--- src/rtl/stopwatch_bcd_counter.sv ---
// stopwatch_bcd_counter: four-digit BCD stopwatch (SS.hh, 00.00..59.99).
// Drives the digit and decimal-point bus of the quad seven-segment display controller.
// Buttons arrive as single-cycle pulses. A pulse held for several cycles acts on every cycle.
// Optional lap/freeze display is enabled by defining LAP_STOPWATCH_EN.
// When the macro is undefined, lap_i is ignored and the live count is always shown.
module stopwatch_bcd_counter #(
   parameter int unsigned TICK_DIV = 1_000_000,
   parameter int unsigned PRESC_W  = 20
) (
   input  logic       clk,
   input  logic       rst,
   input  logic       start_stop_i,
   input  logic       clear_i,
   input  logic       lap_i,
   output logic [3:0] val3_o,
   output logic [3:0] val2_o,
   output logic [3:0] val1_o,
   output logic [3:0] val0_o,
   output logic       dot3_o,
   output logic       dot2_o,
   output logic       dot1_o,
   output logic       dot0_o,
   output logic       running_o,
   output logic       ovf_o
);

   localparam logic [PRESC_W-1:0] PrescMax = PRESC_W'(TICK_DIV - 1);

   typedef enum logic [1:0] {
      StIdle  = 2'd0,
      StRun   = 2'd1,
      StPause = 2'd2
   } state_e;

   state_e             state_q, state_d;
   logic [PRESC_W-1:0] presc_q, presc_d;
   logic [3:0]         d3_q, d3_d;
   logic [3:0]         d2_q, d2_d;
   logic [3:0]         d1_q, d1_d;
   logic [3:0]         d0_q, d0_d;
   logic               ovf_q, ovf_d;
   logic               tick;

   assign tick = (state_q == StRun) && (presc_q == PrescMax);

   // Run-control FSM: state transitions and prescaler behaviour.
   always_comb begin
      state_d = state_q;
      presc_d = presc_q;
      unique case (state_q)
         StIdle: begin
            presc_d = '0;
            if (start_stop_i) state_d = StRun;
         end
         StRun: begin
            // Wrap on the tick cycle, otherwise keep counting the fraction.
            presc_d = tick ? '0 : presc_q + 1'b1;
            if (start_stop_i) state_d = StPause;
         end
         StPause: begin
            // Hold the fraction so a resume finishes the interrupted hundredth.
            if (start_stop_i) state_d = StRun;
         end
         default: begin
            state_d = StIdle;
            presc_d = '0;
         end
      endcase
      // clear overrides start_stop in the same cycle.
      if (clear_i) begin
         state_d = StIdle;
         presc_d = '0;
      end
   end

   // BCD carry chain: one hundredth per tick, wrapping 59.99 -> 00.00 with sticky overflow.
   always_comb begin
      d3_d  = d3_q;
      d2_d  = d2_q;
      d1_d  = d1_q;
      d0_d  = d0_q;
      ovf_d = ovf_q;
      if (clear_i) begin
         d3_d  = 4'd0;
         d2_d  = 4'd0;
         d1_d  = 4'd0;
         d0_d  = 4'd0;
         ovf_d = 1'b0;
      end else if (tick) begin
         if (d0_q == 4'd9) begin
            d0_d = 4'd0;
            if (d1_q == 4'd9) begin
               d1_d = 4'd0;
               if (d2_q == 4'd9) begin
                  d2_d = 4'd0;
                  if (d3_q == 4'd5) begin
                     d3_d  = 4'd0;
                     ovf_d = 1'b1;
                  end else begin
                     d3_d = d3_q + 4'd1;
                  end
               end else begin
                  d2_d = d2_q + 4'd1;
               end
            end else begin
               d1_d = d1_q + 4'd1;
            end
         end else begin
            d0_d = d0_q + 4'd1;
         end
      end
   end

   // State, prescaler and count registers with synchronous reset.
   always_ff @(posedge clk) begin
      if (rst) begin
         state_q <= StIdle;
         presc_q <= '0;
         d3_q    <= 4'd0;
         d2_q    <= 4'd0;
         d1_q    <= 4'd0;
         d0_q    <= 4'd0;
         ovf_q   <= 1'b0;
      end else begin
         state_q <= state_d;
         presc_q <= presc_d;
         d3_q    <= d3_d;
         d2_q    <= d2_d;
         d1_q    <= d1_d;
         d0_q    <= d0_d;
         ovf_q   <= ovf_d;
      end
   end

`ifdef LAP_STOPWATCH_EN
   logic       frozen_q, frozen_d;
   logic [3:0] lap3_q, lap3_d;
   logic [3:0] lap2_q, lap2_d;
   logic [3:0] lap1_q, lap1_d;
   logic [3:0] lap0_q, lap0_d;

   // Lap control: freeze captures the pre-edge live count; a second lap releases it.
   always_comb begin
      frozen_d = frozen_q;
      lap3_d   = lap3_q;
      lap2_d   = lap2_q;
      lap1_d   = lap1_q;
      lap0_d   = lap0_q;
      if (clear_i) begin
         frozen_d = 1'b0;
      end else if (lap_i) begin
         if (frozen_q) begin
            frozen_d = 1'b0;
         end else if (state_q == StRun) begin
            frozen_d = 1'b1;
            lap3_d   = d3_q;
            lap2_d   = d2_q;
            lap1_d   = d1_q;
            lap0_d   = d0_q;
         end
      end
   end

   // Lap register and freeze flag.
   always_ff @(posedge clk) begin
      if (rst) begin
         frozen_q <= 1'b0;
         lap3_q   <= 4'd0;
         lap2_q   <= 4'd0;
         lap1_q   <= 4'd0;
         lap0_q   <= 4'd0;
      end else begin
         frozen_q <= frozen_d;
         lap3_q   <= lap3_d;
         lap2_q   <= lap2_d;
         lap1_q   <= lap1_d;
         lap0_q   <= lap0_d;
      end
   end

   // Display mux: the lap snapshot while frozen, otherwise the live count.
   always_comb begin
      val3_o = frozen_q ? lap3_q : d3_q;
      val2_o = frozen_q ? lap2_q : d2_q;
      val1_o = frozen_q ? lap1_q : d1_q;
      val0_o = frozen_q ? lap0_q : d0_q;
      dot0_o = frozen_q;
   end
`else
   logic unused_lap;
   assign unused_lap = lap_i;

   // Display shows the live count directly; no freeze indication.
   always_comb begin
      val3_o = d3_q;
      val2_o = d2_q;
      val1_o = d1_q;
      val0_o = d0_q;
      dot0_o = 1'b0;
   end
`endif

   assign dot3_o    = 1'b0;
   assign dot2_o    = 1'b1;
   assign dot1_o    = 1'b0;
   assign running_o = (state_q == StRun);
   assign ovf_o     = ovf_q;

endmodule

--- config.mk ---
export PLATFORM = asap7
export DESIGN_NAME = stopwatch_bcd_counter
export DESIGN_NICKNAME = d
export VERILOG_FILES = /design/src/rtl/stopwatch_bcd_counter.sv
export SDC_FILE = /design/constraint.sdc
export NUM_CORES = 1
export LEC_CHECK = 0
export BUFFER_PORTS_ARGS = -buffer_cell BUFx2_ASAP7_75t_R
export CAP_MARGIN = 20
export CORE_ASPECT_RATIO = 0.6
export CORE_MARGIN = 0.75
export CORE_UTILIZATION = 55
export CORNER = TC
export DETAILED_ROUTE_END_ITERATION = 12
export GPL_TIMING_DRIVEN = 0
export PLACE_DENSITY = 0.83
export SETUP_SLACK_MARGIN = 2.0
export SYNTH_ARGS = -nofsm -noshare
export SYNTH_HDL_FRONTEND = slang
export SYNTH_SLANG_ARGS = --single-unit
--- constraint.sdc ---
# times in ps, capacitances in fF
create_clock -name clk -period 390 [get_ports clk]
set_clock_uncertainty 20 [all_clocks]
set_input_delay 78 -clock clk [delete_from_list [all_inputs] [get_ports clk]]
set_output_delay 78 -clock clk [all_outputs]
set_load 1 [all_outputs]
--- asap7_excerpts/config.mk ---
# Excerpt of asap7/config.mk
# A value set with ?= is a default, which the design's own settings replace.
export DONT_USE_CELLS          = *x1p*_ASAP7* *xp*_ASAP7*
export DONT_USE_CELLS          += SDF* ICG*
export MIN_ROUTING_LAYER       ?= M2
export MIN_CLK_ROUTING_LAYER   ?= M4
export MAX_ROUTING_LAYER       ?= M7
--- asap7_excerpts/tech.lef ---
# Excerpt of asap7/lef/asap7_tech_1x_201209.lef
LAYER M1
  TYPE ROUTING ;
  DIRECTION VERTICAL ;
  PITCH 0.036 ;
  WIDTH 0.018 ;
END M1
LAYER M2
  TYPE ROUTING ;
  DIRECTION HORIZONTAL ;
  WIDTH 0.018 ;
  PITCH 0.045 0.036 ;
END M2
LAYER M3
  TYPE ROUTING ;
  DIRECTION VERTICAL ;
  PITCH 0.036 ;
  WIDTH 0.018 ;
END M3
LAYER M4
  TYPE ROUTING ;
  DIRECTION HORIZONTAL ;
  PITCH 0.048 ;
  WIDTH 0.024 ;
END M4
LAYER M5
  TYPE ROUTING ;
  DIRECTION VERTICAL ;
  PITCH 0.048 ;
  WIDTH 0.024 ;
END M5
LAYER M6
  TYPE ROUTING ;
  DIRECTION HORIZONTAL ;
  PITCH 0.064 ;
  WIDTH 0.032 ;
END M6
LAYER M7
  TYPE ROUTING ;
  DIRECTION VERTICAL ;
  PITCH 0.064 ;
  WIDTH 0.032 ;
  TYPE ROUTING ;
  DIRECTION VERTICAL ;
END M7
# Excerpt of asap7/lef/asap7sc7p5t_28_R_1x_220121a.lef
SITE asap7sc7p5t
  CLASS CORE ;
  SIZE 0.054 BY 0.270 ;
END asap7sc7p5t
--- asap7_excerpts/setRC.tcl ---
# Excerpt of asap7/setRC.tcl
# Resistance in kohm and capacitance in fF, per um of wire. Final timing uses extracted values instead.
set_layer_rc -layer M2 -resistance 4.62311E-02 -capacitance 1.84542E-01
set_layer_rc -layer M3 -resistance 3.63251E-02 -capacitance 1.53955E-01
set_layer_rc -layer M4 -resistance 2.03083E-02 -capacitance 1.89434E-01
set_layer_rc -layer M5 -resistance 1.93005E-02 -capacitance 1.71593E-01
set_layer_rc -layer M6 -resistance 1.18619E-02 -capacitance 1.76146E-01
set_layer_rc -layer M7 -resistance 1.25311E-02 -capacitance 1.47030E-01
set_wire_rc -signal -resistance 3.23151E-02 -capacitance 1.73323E-01
set_wire_rc -clock -resistance 5.13971E-02 -capacitance 1.44549E-01
--- asap7_excerpts/cells.lib ---
/* Excerpt of the cell library that the flow read, with its values unchanged. It holds, for a
   selection of cell families, the type with the most instances after synthesis (run 1). Some cells
   of the worst setup path after layout (run 1) are included. Some of that path's arcs have their
   delay table, in full. The other tables are samples, cut to their first index points. All files
   have the units and conditions of the first. Other cells, attributes and tables are omitted. */
/* asap7/lib/NLDM/asap7sc7p5t_INVBUF_RVT_TT_nldm_220122.lib.gz */
library (asap7sc7p5t_INVBUF_RVT_TT_nldm_211120) {
  delay_model : table_lookup;
  capacitive_load_unit (1,ff);
  leakage_power_unit : "1pW";
  time_unit : "1ps";
  voltage_unit : "1V";
  nom_temperature : 25;
  nom_voltage : 0.7;
  operating_conditions (PVT_0P7V_25C) {
    process : 1;
    temperature : 25;
    voltage : 0.7;
  }
  lu_table_template (delay_template_7x7_x1) {
    variable_1 : input_net_transition;
    variable_2 : total_output_net_capacitance;
  }
  cell (BUFx2_ASAP7_75t_R) {
    area : 0.0729;
    pin (Y) {
      direction : output;
      function : "A";
      max_capacitance : 92.16;
      timing () {
        related_pin : "A";
        timing_sense : positive_unate;
        timing_type : combinational;
        cell_rise (delay_template_7x7_x1) {
          index_1 ("5, 10, 20, 40, 80, 160, 320");
          index_2 ("1.44, 2.88, 5.76, 11.52, 23.04, 46.08, 92.16");
          values ( \
            "17.1391, 20.4947, 26.5415, 38.1179, 60.9729, 106.576, 197.685", \
            "18.9382, 22.2233, 28.3809, 39.8884, 62.7182, 108.327, 199.436", \
            "22.2077, 25.515, 31.5351, 43.0399, 65.9169, 111.526, 202.637", \
            "27.6291, 31.04, 37.1229, 48.6769, 71.4952, 117.088, 208.215", \
            "34.9755, 38.488, 44.615, 56.2311, 79.1033, 124.755, 215.846", \
            "44.65, 48.4698, 54.6971, 66.3408, 89.2373, 135.164, 226.117", \
            "56.8816, 61.3067, 67.9985, 79.7046, 102.412, 148.057, 239.265" \
          );
        }
      }
    }
    pin (A) {
      direction : input;
      capacitance : 0.534279;
    }
  }
  cell (INVx1_ASAP7_75t_R) {
    area : 0.04374;
    leakage_power () {
      value : 51.1588;
    }
    pin (Y) {
      direction : output;
      function : "!A";
      max_capacitance : 46.08;
    }
    pin (A) {
      direction : input;
      capacitance : 0.619928;
    }
  }
}
/* asap7/lib/NLDM/asap7sc7p5t_SEQ_RVT_TT_nldm_220123.lib */
library (asap7sc7p5t_SEQ_RVT_TT_nldm_220123) {
  lu_table_template (delay_template_7x7) {
    variable_1 : input_net_transition;
    variable_2 : total_output_net_capacitance;
  }
  power_lut_template (passive_power_template_7x1) {
    variable_1 : input_transition_time;
  }
  cell (DFFHQNx1_ASAP7_75t_R) {
    area : 0.2916;
    leakage_power () {
      value : 229.737;
    }
    pin (QN) {
      direction : output;
      function : "IQN";
      max_capacitance : 46.08;
      timing () {
        related_pin : "CLK";
        timing_sense : non_unate;
        timing_type : rising_edge;
        cell_rise (delay_template_7x7) {
          index_1 ("5, 10, 20, 40, 80, 160, 320");
          index_2 ("0.72, 1.44, 2.88, 5.76, 11.52, 23.04, 46.08");
          values ( \
            "46.8856, 51.7585, 59.6949, 73.0025, 96.6372, 142.289, 233.065", \
            "48.6113, 53.4897, 61.4278, 74.7336, 98.3684, 144.016, 234.801", \
            "51.8696, 56.7494, 64.6866, 77.9935, 101.628, 147.28, 238.056", \
            "57.2704, 62.1524, 70.0953, 83.3979, 107.046, 152.682, 243.462", \
            "64.7174, 69.5804, 77.5282, 90.8352, 114.478, 160.117, 250.894", \
            "74.8327, 79.7006, 87.6505, 100.964, 124.6, 170.263, 261.046", \
            "88.0252, 92.9301, 100.866, 114.184, 137.832, 183.475, 274.383" \
          );
        }
      }
    }
    pin (CLK) {
      direction : input;
      capacitance : 0.474736;
      internal_power () {
        when : "(!D * !QN)";
        fall_power (passive_power_template_7x1) {
          index_1 ("5, 10, 20");
          values ( \
            "0.573837, 0.570405, 0.564506" \
          );
        }
      }
    }
    pin (D) {
      direction : input;
      capacitance : 0.558822;
    }
    ff (IQN,IQNN) {
      clocked_on : "CLK";
      next_state : "!D";
    }
  }
}
/* asap7/lib/NLDM/asap7sc7p5t_SIMPLE_RVT_TT_nldm_211120.lib.gz */
library (asap7sc7p5t_SIMPLE_RVT_TT_nldm_211120) {
  lu_table_template (delay_template_7x7_x1) {
    variable_1 : input_net_transition;
    variable_2 : total_output_net_capacitance;
  }
  cell (NAND2x2_ASAP7_75t_R) {
    area : 0.1458;
    pin (Y) {
      direction : output;
      function : "(!A) + (!B)";
      max_capacitance : 92.16;
      timing () {
        related_pin : "B";
        timing_sense : negative_unate;
        timing_type : combinational;
        cell_rise (delay_template_7x7_x1) {
          index_1 ("5, 10, 20, 40, 80, 160, 320");
          index_2 ("1.44, 2.88, 5.76, 11.52, 23.04, 46.08, 92.16");
          values ( \
            "8.55846, 11.6375, 17.5814, 29.141, 52.0179, 97.6616, 188.907", \
            "10.295, 13.3457, 19.2224, 30.8196, 53.7091, 99.3381, 190.594", \
            "13.4508, 16.9193, 22.8014, 34.3481, 57.3793, 103.087, 194.19", \
            "17.9853, 22.6464, 30.0821, 42.0118, 64.8345, 110.384, 201.503", \
            "24.4276, 30.8978, 40.9095, 56.0028, 79.8764, 125.16, 216.191", \
            "33.6499, 42.5444, 56.2274, 77.4247, 108.551, 155.981, 247.081", \
            "47.8284, 59.1631, 78.1231, 107.036, 149.713, 212.42, 307.624" \
          );
        }
      }
    }
    pin (A) {
      direction : input;
      capacitance : 1.92205;
    }
    pin (B) {
      direction : input;
      capacitance : 2.03952;
    }
  }
  cell (OR3x1_ASAP7_75t_R) {
    area : 0.08748;
    leakage_power () {
      value : 98.7865;
    }
    pin (Y) {
      direction : output;
      function : "(A) + (B) + (C)";
      max_capacitance : 46.08;
    }
    pin (A) {
      direction : input;
      capacitance : 0.591509;
    }
    pin (B) {
      direction : input;
      capacitance : 0.553062;
    }
    pin (C) {
      direction : input;
      capacitance : 0.553348;
    }
  }
}
### Cells and area after synthesis (run 1), for the excerpt's cell types

Instances and area
* DFFHQNx1: number 39, total area 11.372 um^2
* INVx1: number 35, total area 1.531 um^2
* OR3x1: number 25, total area 2.187 um^2
* BUFx2: number 16, total area 1.166 um^2
* types not in the excerpt (28): number 180, total area 19.523 um^2
* total: number 295, total area 35.779 um^2

### Cell delays on the worst setup path of the routed design (run 1)

Loads are pin plus wire capacitance. Wire resistance can move a delay away from a plain table lookup.

* kind: register to output
* clock arrival at the launching flip-flop: 54.1 ps

Arcs
* DFFHQNx1: timing arc CLK->QN, edges rise->rise, input wire delay 0.0 ps, input transition 35.0 ps, fanout 1, output load 0.63 fF, cell delay 55.3 ps, arrival at the output 109.4 ps
* BUFx2: timing arc A->Y, edges rise->rise, input wire delay 0.1 ps, input transition 16.6 ps, fanout 8, output load 7.11 fF, cell delay 32.8 ps, arrival at the output 142.3 ps
* INVx1: timing arc A->Y, edges rise->fall, input wire delay 0.2 ps, input transition 36.1 ps, fanout 4, output load 4.05 fF, cell delay 27.4 ps, arrival at the output 169.9 ps
* NAND2x2: timing arc B->Y, edges fall->rise, input wire delay 0.2 ps, input transition 35.3 ps, fanout 4, output load 3.70 fF, cell delay 23.1 ps, arrival at the output 193.3 ps
* INVx1: timing arc A->Y, edges rise->fall, input wire delay 0.8 ps, input transition 31.3 ps, fanout 3, output load 1.79 fF, cell delay 17.3 ps, arrival at the output 211.3 ps
* BUFx2: timing arc A->Y, edges fall->fall, input wire delay 0.0 ps, input transition 19.8 ps, fanout 10, output load 7.53 fF, cell delay 34.1 ps, arrival at the output 245.5 ps
* BUFx2: timing arc A->Y, edges fall->fall, input wire delay 2.0 ps, input transition 32.4 ps, fanout 1, output load 1.11 fF, cell delay 27.1 ps, arrival at the output 274.6 ps

* arrival time: 274.7 ps
* required time: 292.0 ps
* path slack: 17.3 ps

==> flow_metrics.tcl, run 1 <==
set metrics [dict create \
    grt_pass1_vias 2532 \
    m3_usage 0.1650 \
    die_w_um 11.91 \
    cpMostUsedCell "BUFx2" \
    status "completed" \
    synth_common_cells "DFFHQNx1, INVx1, OR3x1" \
    r2r_cells 7 \
    utilization 0.6487 \
    yosysTopAreaCell "DFFHQNx1" \
    antennaDiodeCount 0 \
    timing.rr.start "presc_q[0]$_SDFFE_PP0N_" \
    grt_max_degree 13 \
    clock_power_share 0.411 \
    synth.cell_area_um2 35.78 \
    total_power_mw 0.2169 \
    min_period_ps 372.7 \
    rows 22 \
    max_stage_delay_ps 55 \
    grt_usage 0.1022 \
    synth-seq-area-share 0.3178 \
    synth_flop_cell "DFFHQNx1" \
    leakage_nw 37.52 \
    numClockSinks 39 \
    cts-root-buf "BUFx2" \
    nets 332 \
    cts_buffers 5 \
    overflow 0 \
    synth.top_cells.by_area "DFFHQNx1, OR3x1, OA21x2, AND2x2, AND3x1" \
    worst_setup_path_start_kind "flip-flop" \
    hold_viol 0 \
    yosysTopAreaCellShare 0.3178 \
    crit_chain "BUFx2, INVx1, NAND2x2, INVx1, BUFx2, BUFx2" \
    worstSetupStartpoint "state_q[0]$_SDFFE_PP0P_" \
    synthArstFlopShare 0 \
    drv_cap 0 \
    place_ws_ps 33.01 \
    worstPathArrival_ps 275 \
    grt_setup_unrepaired "no" \
    gp_congestion 0.6234 \
    drv_slew 0 \
    grt_use_m2 0.2752 \
    drc_errors 0 \
    finalInstanceArea_um2 39.95 \
    final_cells 372 \
    worstPathMaxFanout 10 \
    grt.busiest_layer "M2" \
    use_m4 0.03608 \
    netSwitchingPower_mw 0.04798 \
    ys_warn_count 1 \
    first_iter_violations 63 \
    io_buffer_count 21 \
    start_util 0.5810 \
    slew_headroom 0.6517 \
    place_inst 362 \
    end_kind "output port" \
    routed_wl_um 725 \
    power_density_nw_per_um2 5429 \
    worst_pin_slew_ps 111.5 \
    ant_nets 0 \
    hold_class "in2reg" \
    netlist_instances 295 \
    ioPinCount 27 \
    required_ps 292 \
    placed_area_um2 38.68 \
    whs_ps 26.52 \
    layout_setup_ws_ps 17.29 \
    internal-power_mw 0.1689 \
    switching_share 0.2212 \
    worstSetupPathType "reg2out" \
    vias 2927 \
    coreArea_um2 61.59 \
    p_seq_frac 0.543 \
    dp_hpwl_um 563.3 \
    dieArea_um2 92.28 \
    clock.fmax_ghz 2.683 \
    power_frac_comb 0.047 \
    cts_hold_buf 0 \
    cp_slowest_cell "DFFHQNx1" \
    clockBufferDepth 2 \
    areaGrowthSynthToFinish_pct 11.66 \
    cts_tree "built" \
    ys_types 32 \
    whs_path_depth 3 \
    first_pass_iters 4 \
    cts_htree_levels 2 \
    die_h_um 7.747 \
    peakVddDrop_mv 5.515 \
    finalCritPeriodShare 0.9557 \
    grt_pass1_wl_um 1179 \
    ys_seq_elements 39 \
    drive_above_1_share 0.3232 \
    synth_most_common_cell "DFFHQNx1" \
    setup_tns_ps 0 \
    clkLatencyLatePin_ps 57 \
    wl_per_cell_um 1.949 \
    avgSynthCellArea_um2 0.1213 \
    via_per_inst 7.868 \
    setup_viol 0 \
    hold_start "clear_i" \
    clk_pin_slew_worst_paths_ps 40 \
]
## worst paths after layout
path / end / slack, ps
worst min-delay path: presc_q[14]$_SDFFE_PP0N_ / 27
worst max register to register: presc_q[19]$_SDFFE_PP0N_ / 29
worst min register to register: presc_q[19]$_SDFFE_PP0N_ / 37
worst max-delay path: running_o / 17
## sequential cells by signal (all words and copies together) (netlist names)
signal	flops
val3_o	4
ovf_o	1
val2_o	4
state_q	2
val1_o	4
presc_q	20
val0_o	4
## cells by family (layout without fill, tap and decap cells)
| logic type | count (synthesis) | in the layout | share of synthesized area |
|---|---|---|---|
| flip-flops | 39 | 39 | 0.3178 |
| XOR/XNOR | 5 | 5 | 0.02282 |
| AO/OA/AOI/OAI | 59 | 59 | 0.2005 |
| other | 2 | 4 | 0.002445 |
| buffers and inverters | 54 | 85 | 0.08761 |
| AND/OR/NAND/NOR | 136 | 136 | 0.3688 |
## worst max-delay path: cells and delay by family (launching register included)
| family | cells | cell delay [ps] |
|---|---|---|
| buf+inv | 5 | 139 |
| flops | 1 | 55 |
| simple gates | 1 | 23 |
## routing by layer
layer	part of all wire	routed length, um
M7	0	0
M6	0	0
M5	0.028	20
M4	0.16	116
M3	0.40	288
M2	0.41	300
## power by group through the flow
stage,Sequential [mW],Clock [mW],Combinational (mW)
after floorplan,0.123,0,0.00717
after global placement,0.123,0,0.00968
final,0.118,0.0891,0.0102
after global routing,0.118,0.0935,0.0107
after detailed placement,0.123,0,0.00969
after CTS,0.118,0.0895,0.00980
## cells in the final DEF, fill, tap and decap left out, types with 10 or more instances in the layout
cell       n
AND4x1    10
OR4x1     16
AND3x1    19
NOR2x1    11
INVx1     35
BUFx2     42
AND2x2    20
DFFHQNx1  39
OR3x1     25
OA21x2    20
## area by class of cell
type	count	area, um2
multi-input cells	200	21.24
plain buffers	19	1.604
well taps	44	1.283
flip-flops and latches	39	11.37
clock buffers	8	1.035
inverters	35	1.531
fillers	326	21.64
repair buffers	23	1.706
tie cells	4	0.1750
## timing repair
action,4_1_cts,5_1_grt
endpoints found under the hold margin,0,0
setup buffers,0,2
setup endpoints to repair,1,1
pin swaps,0,1
resized for setup,1,0
gates cloned,0,0
Note: power is estimated with default switching activity, not from simulation.
==> run 2: changes to the inputs <==
- CTS_CLUSTER_SIZE: default -> 25
- clock period: 390 -> 470 ps (I/O delays scaled with it)
==> flow_metrics.tcl, run 2 (same netlist as run 1, synthesis figures left out) <==
set metrics [dict create \
    status "completed" \
    cts-root-buf "BUFx2" \
    areaGrowthSynthToFinish_pct 11.00 \
    start_util 0.5810 \
    coreArea_um2 61.59 \
    clockBufferDepth 2 \
    io_buffer_count 21 \
    required_ps 356 \
    grt_pass1_wl_um 1179 \
    final_common_cell "BUFx2" \
    drive_above_1_share 0.3160 \
    cts_htree_levels 2 \
    setup_viol 0 \
    worstSetupPathType "reg2out" \
    gp_congestion 0.6234 \
    postCtsSetupRepairBufs 0 \
    die_w_um 11.91 \
    largest-register "presc_q" \
    first_iter_violations 54 \
    worstPathArrival_ps 303 \
    clkLatencyLatePin_ps 57 \
    peakVddDrop_mv 4.550 \
    hold_viol 0 \
    drv_slew 0 \
    grt_max_degree 13 \
    place_ws_ps 113.0 \
    cts_tree "built" \
    slew_headroom 0.6423 \
    hold_class "reg2reg" \
    leakage_nw 37.09 \
    power_density_nw_per_um2 4529 \
    clock.fmax_ghz 2.401 \
    worstPathMaxFanout 10 \
    wl_per_cell_um 1.968 \
    ant_nets 0 \
    cts_hold_buf 0 \
    antennaDiodeCount 0 \
    cts_buffers 5 \
    end_kind "output port" \
    die_h_um 7.747 \
    nets 330 \
    largest_reg_flops 20 \
    setup_tns_ps 0 \
    worst_setup_path_start_kind "flip-flop" \
    cts_resized 0 \
    finalCritPeriodShare 0.8863 \
    wl_m3_um 290 \
    grt_usage 0.1019 \
    place_inst 362 \
    rows 22 \
    nFillCells 323 \
    top_layer "M5" \
    dp_hpwl_um 563.3 \
    final_cells 370 \
    grt_pass1_vias 2539 \
    finalInstanceArea_um2 39.72 \
    dr_wl_m4_um 113 \
    layout_common_cells "BUFx2, DFFHQNx1, INVx1" \
    clk_pin_slew_worst_paths_ps 40 \
    drc_errors 0 \
    routed_wl_um 728 \
    numClockSinks 39 \
    wl_m2_um 306 \
    placed_area_um2 38.68 \
    drv_cap 0 \
    dieArea_um2 92.28 \
    overflow 0 \
    ioPinCount 27 \
    first_pass_iters 4 \
    grt_setup_unrepaired "no" \
    via_per_inst 7.916 \
    min_period_ps 416.6 \
    vias 2929 \
    worst_pin_slew_ps 114.5 \
    layout_setup_ws_ps 53.44 \
]
==> run 2: path summary, 6_finish.rpt <==
check,from,end,slack [ps],depth (start not counted)
worst max-delay path,state_q[0]$_SDFFE_PP0P_,running_o,53,6
worst min-delay path,presc_q[19]$_SDFFE_PP0N_,presc_q[19]$_SDFFE_PP0N_,37,1
worst min register to register,presc_q[19]$_SDFFE_PP0N_,presc_q[19]$_SDFFE_PP0N_,37,1
worst max register to register,presc_q[0]$_SDFFE_PP0N_,presc_q[19]$_SDFFE_PP0N_,108,7
==> run 2: worst max-delay path, cell delays in order (launching register included) <==
cell      delay, ps
DFFHQNx1         55
BUFx2            32
INVx1            24
NAND2x1          44
INVx1            25
BUFx2            37
BUFx2            27
==> run 2: through the flow <==
step | power (mW) | util | hold WS (ps)
3_3_place_gp | 0.1102 | 0.6281 | 37.01
5_1_grt | 0.1835 | 0.6449 | 38.88
4_1_cts | 0.1799 | 0.6449 | 37.44
3_5_place_dp | 0.1102 | 0.6281 | 38.92
6_report | 0.1799 | 0.6449 | 36.62
2_1_floorplan | 0.1081 | - | 34.16
==> run 2: area by class of cell <==
cell class / count / area (um2) / share of cell area
multi-input combinational: 200 / 21.18 / 0.5334
tie: 4 / 0.1750 / 0.004405
tap: 44 / 1.283 / 0.03231
buffer: 19 / 1.604 / 0.04038
inverter: 35 / 1.531 / 0.03855
timing repair buffer: 21 / 1.531 / 0.03855
sequential: 39 / 11.37 / 0.2863
clock buffer: 8 / 1.035 / 0.02606
==> run 2: power by group <==
| group | leakage, nW | total, mW | internal [mW] | switching [mW] |
|---|---|---|---|---|
| clock network | 1.33 | 0.0742 | 0.0395 | 0.0347 |
| logic | 27.2 | 0.00804 | 0.00288 | 0.00514 |
| registers | 8.53 | 0.0976 | 0.0975 | 0.000172 |
| total | 37.1 | 0.180 | 0.140 | 0.0400 |
==> run 2: routing by layer <==
layer	up-vias	track usage
M2	1501	0.2743
M7	-	0
M4	31	0.03608
M1	1121	-
M5	0	0.02227
M6	0	0
M3	276	0.1657
==> run 3: changes to the inputs <==
- REMOVE_ABC_BUFFERS: default -> 1
- SKIP_LAST_GASP: default -> 1
==> flow_metrics.tcl, run 3 (same netlist as run 1, synthesis figures left out) <==
set metrics [dict create \
    drv_slew 0 \
    max_stage_delay_ps 89 \
    hold_class "reg2reg" \
    cts-root-buf "BUFx2" \
    worstSetupPathType "reg2out" \
    drive_above_1_share 0.2712 \
    cts_resized 0 \
    cts_htree_levels 2 \
    setup_tns_ps 0 \
    routed_wl_um 695 \
    grt_usage 0.09696 \
    nets 311 \
    drv_cap 0 \
    ant_nets 0 \
    worstPathMaxFanout 12 \
    die_w_um 11.91 \
    cts_tree "built" \
    clock.fmax_ghz 2.329 \
    worst_pin_slew_ps 220.9 \
    finalCritPeriodShare 0.9134 \
    rows 22 \
    largest_reg_flops 20 \
    crit_chain "INVx1, NAND2x1, INVx1, BUFx2" \
    grt_setup_unrepaired "no" \
    slew_headroom 0.3096 \
    io_buffer_count 21 \
    via_per_inst 8.106 \
    ioPinCount 27 \
    cts_hold_buf 0 \
    leakage_nw 33.07 \
    cpMostUsedCell "INVx1" \
    coreArea_um2 61.59 \
    power_density_nw_per_um2 3989 \
    layout_common_cells "DFFHQNx1, INVx1, BUFx2" \
    placed_area_um2 37.08 \
    grt_pass1_vias 2440 \
    wl_per_cell_um 1.986 \
    status "completed" \
    numClockSinks 39 \
    die_h_um 7.747 \
    hold_viol 0 \
    drc_errors 0 \
    worst_setup_path_start_kind "flip-flop" \
    start_util 0.5810 \
    gp_congestion 0.6139 \
    setup_viol 0 \
    postCtsSetupRepairBufs 0 \
    worstPathArrival_ps 315 \
    end_kind "output port" \
    min_period_ps 429.3 \
    areaGrowthSynthToFinish_pct 5.054 \
    grt_max_degree 35 \
    dieArea_um2 92.28 \
    clk_pin_slew_worst_paths_ps 36 \
    dp_hpwl_um 517 \
    first_iter_violations 96 \
    worst-r2r-setup-slack_ps 80 \
    final_common_cell "DFFHQNx1" \
    overflow 0 \
    vias 2837 \
    peakVddDrop_mv 2.200 \
    first_pass_iters 4 \
    finalInstanceArea_um2 37.59 \
    clkLatencyLatePin_ps 54 \
    antennaDiodeCount 0 \
    grt_pass1_wl_um 1135 \
    largest-register "presc_q" \
    cts_buffers 5 \
    cp_slowest_cell "DFFHQNx1" \
    clockBufferDepth 2 \
    required_ps 356 \
]
run 3: cell count changes in the layout (fill, tap and decap cells not counted):
| cell | before | now |
|---|---|---|
| BUFx2 | 42 | 27 |
| BUFx24 | 1 | 0 |
| BUFx4f | 2 | 0 |
| BUFx6f | 3 | 0 |
| INVx3 | 0 | 1 |
run 3: worst paths after layout:
kind                            cells after the start                        to                startpoint
worst max register to register                      5  presc_q[19]$_SDFFE_PP0N_   presc_q[0]$_SDFFE_PP0N_
worst max-delay path                                4                 running_o   state_q[0]$_SDFFE_PP0P_
worst min-delay path                                1  presc_q[19]$_SDFFE_PP0N_  presc_q[19]$_SDFFE_PP0N_
worst min register to register                      1  presc_q[19]$_SDFFE_PP0N_  presc_q[19]$_SDFFE_PP0N_
run 3: per-layer routing:
metal,up-vias,GRT usage,wire (um)
M6,0,0,0
M3,249,0.1549,279
M1,1082,-,-
M5,0,0.01848,13
M2,1481,0.2655,285
M4,25,0.03563,117
M7,-,0,0
run 3: cell type report:
cell class	count	area [um2]
clock inverters	1	0.07290
well taps	44	1.283
flip-flops and latches	39	11.37
clock buffers	6	0.4374
fillers	324	24.00
repair buffers	21	1.531
multi-input cells	200	21.18
inverters	35	1.531
tie cells	4	0.1750
run 3: critical path, delay by kind of cell, from the launching register on:
| family | cells | cell delay (ps) |
|---|---|---|
| and+or+nand+nor | 1 | 46 |
| buffers and inverters | 3 | 124 |
| DFF | 1 | 89 |
run 3: metrics by stage:
stage | setup WS [ps] | utilization | power [mW] | instances | hold slack [ps]
detailed placement | 88.91 | 0.6020 | 0.1087 | 343 | 37.98
global placement | 93.12 | 0.6020 | 0.1086 | 343 | 38.00
finish | 40.71 | 0.6103 | 0.1499 | 350 | 36.93
floorplan | 116.2 | - | 0.1068 | 278 | 34.16
CTS | 42.94 | 0.6103 | 0.1502 | 350 | 37.06
global route | 26.32 | 0.6103 | 0.1533 | 350 | 38.70
run 3: power by group:
group	switching, mW	leakage (nW)	internal, mW	total (mW)
Clock	0.0318	0.486	0.0139	0.0457
Sequential	0.000475	8.53	0.0975	0.0980
Combinational	0.00434	24.1	0.00188	0.00624
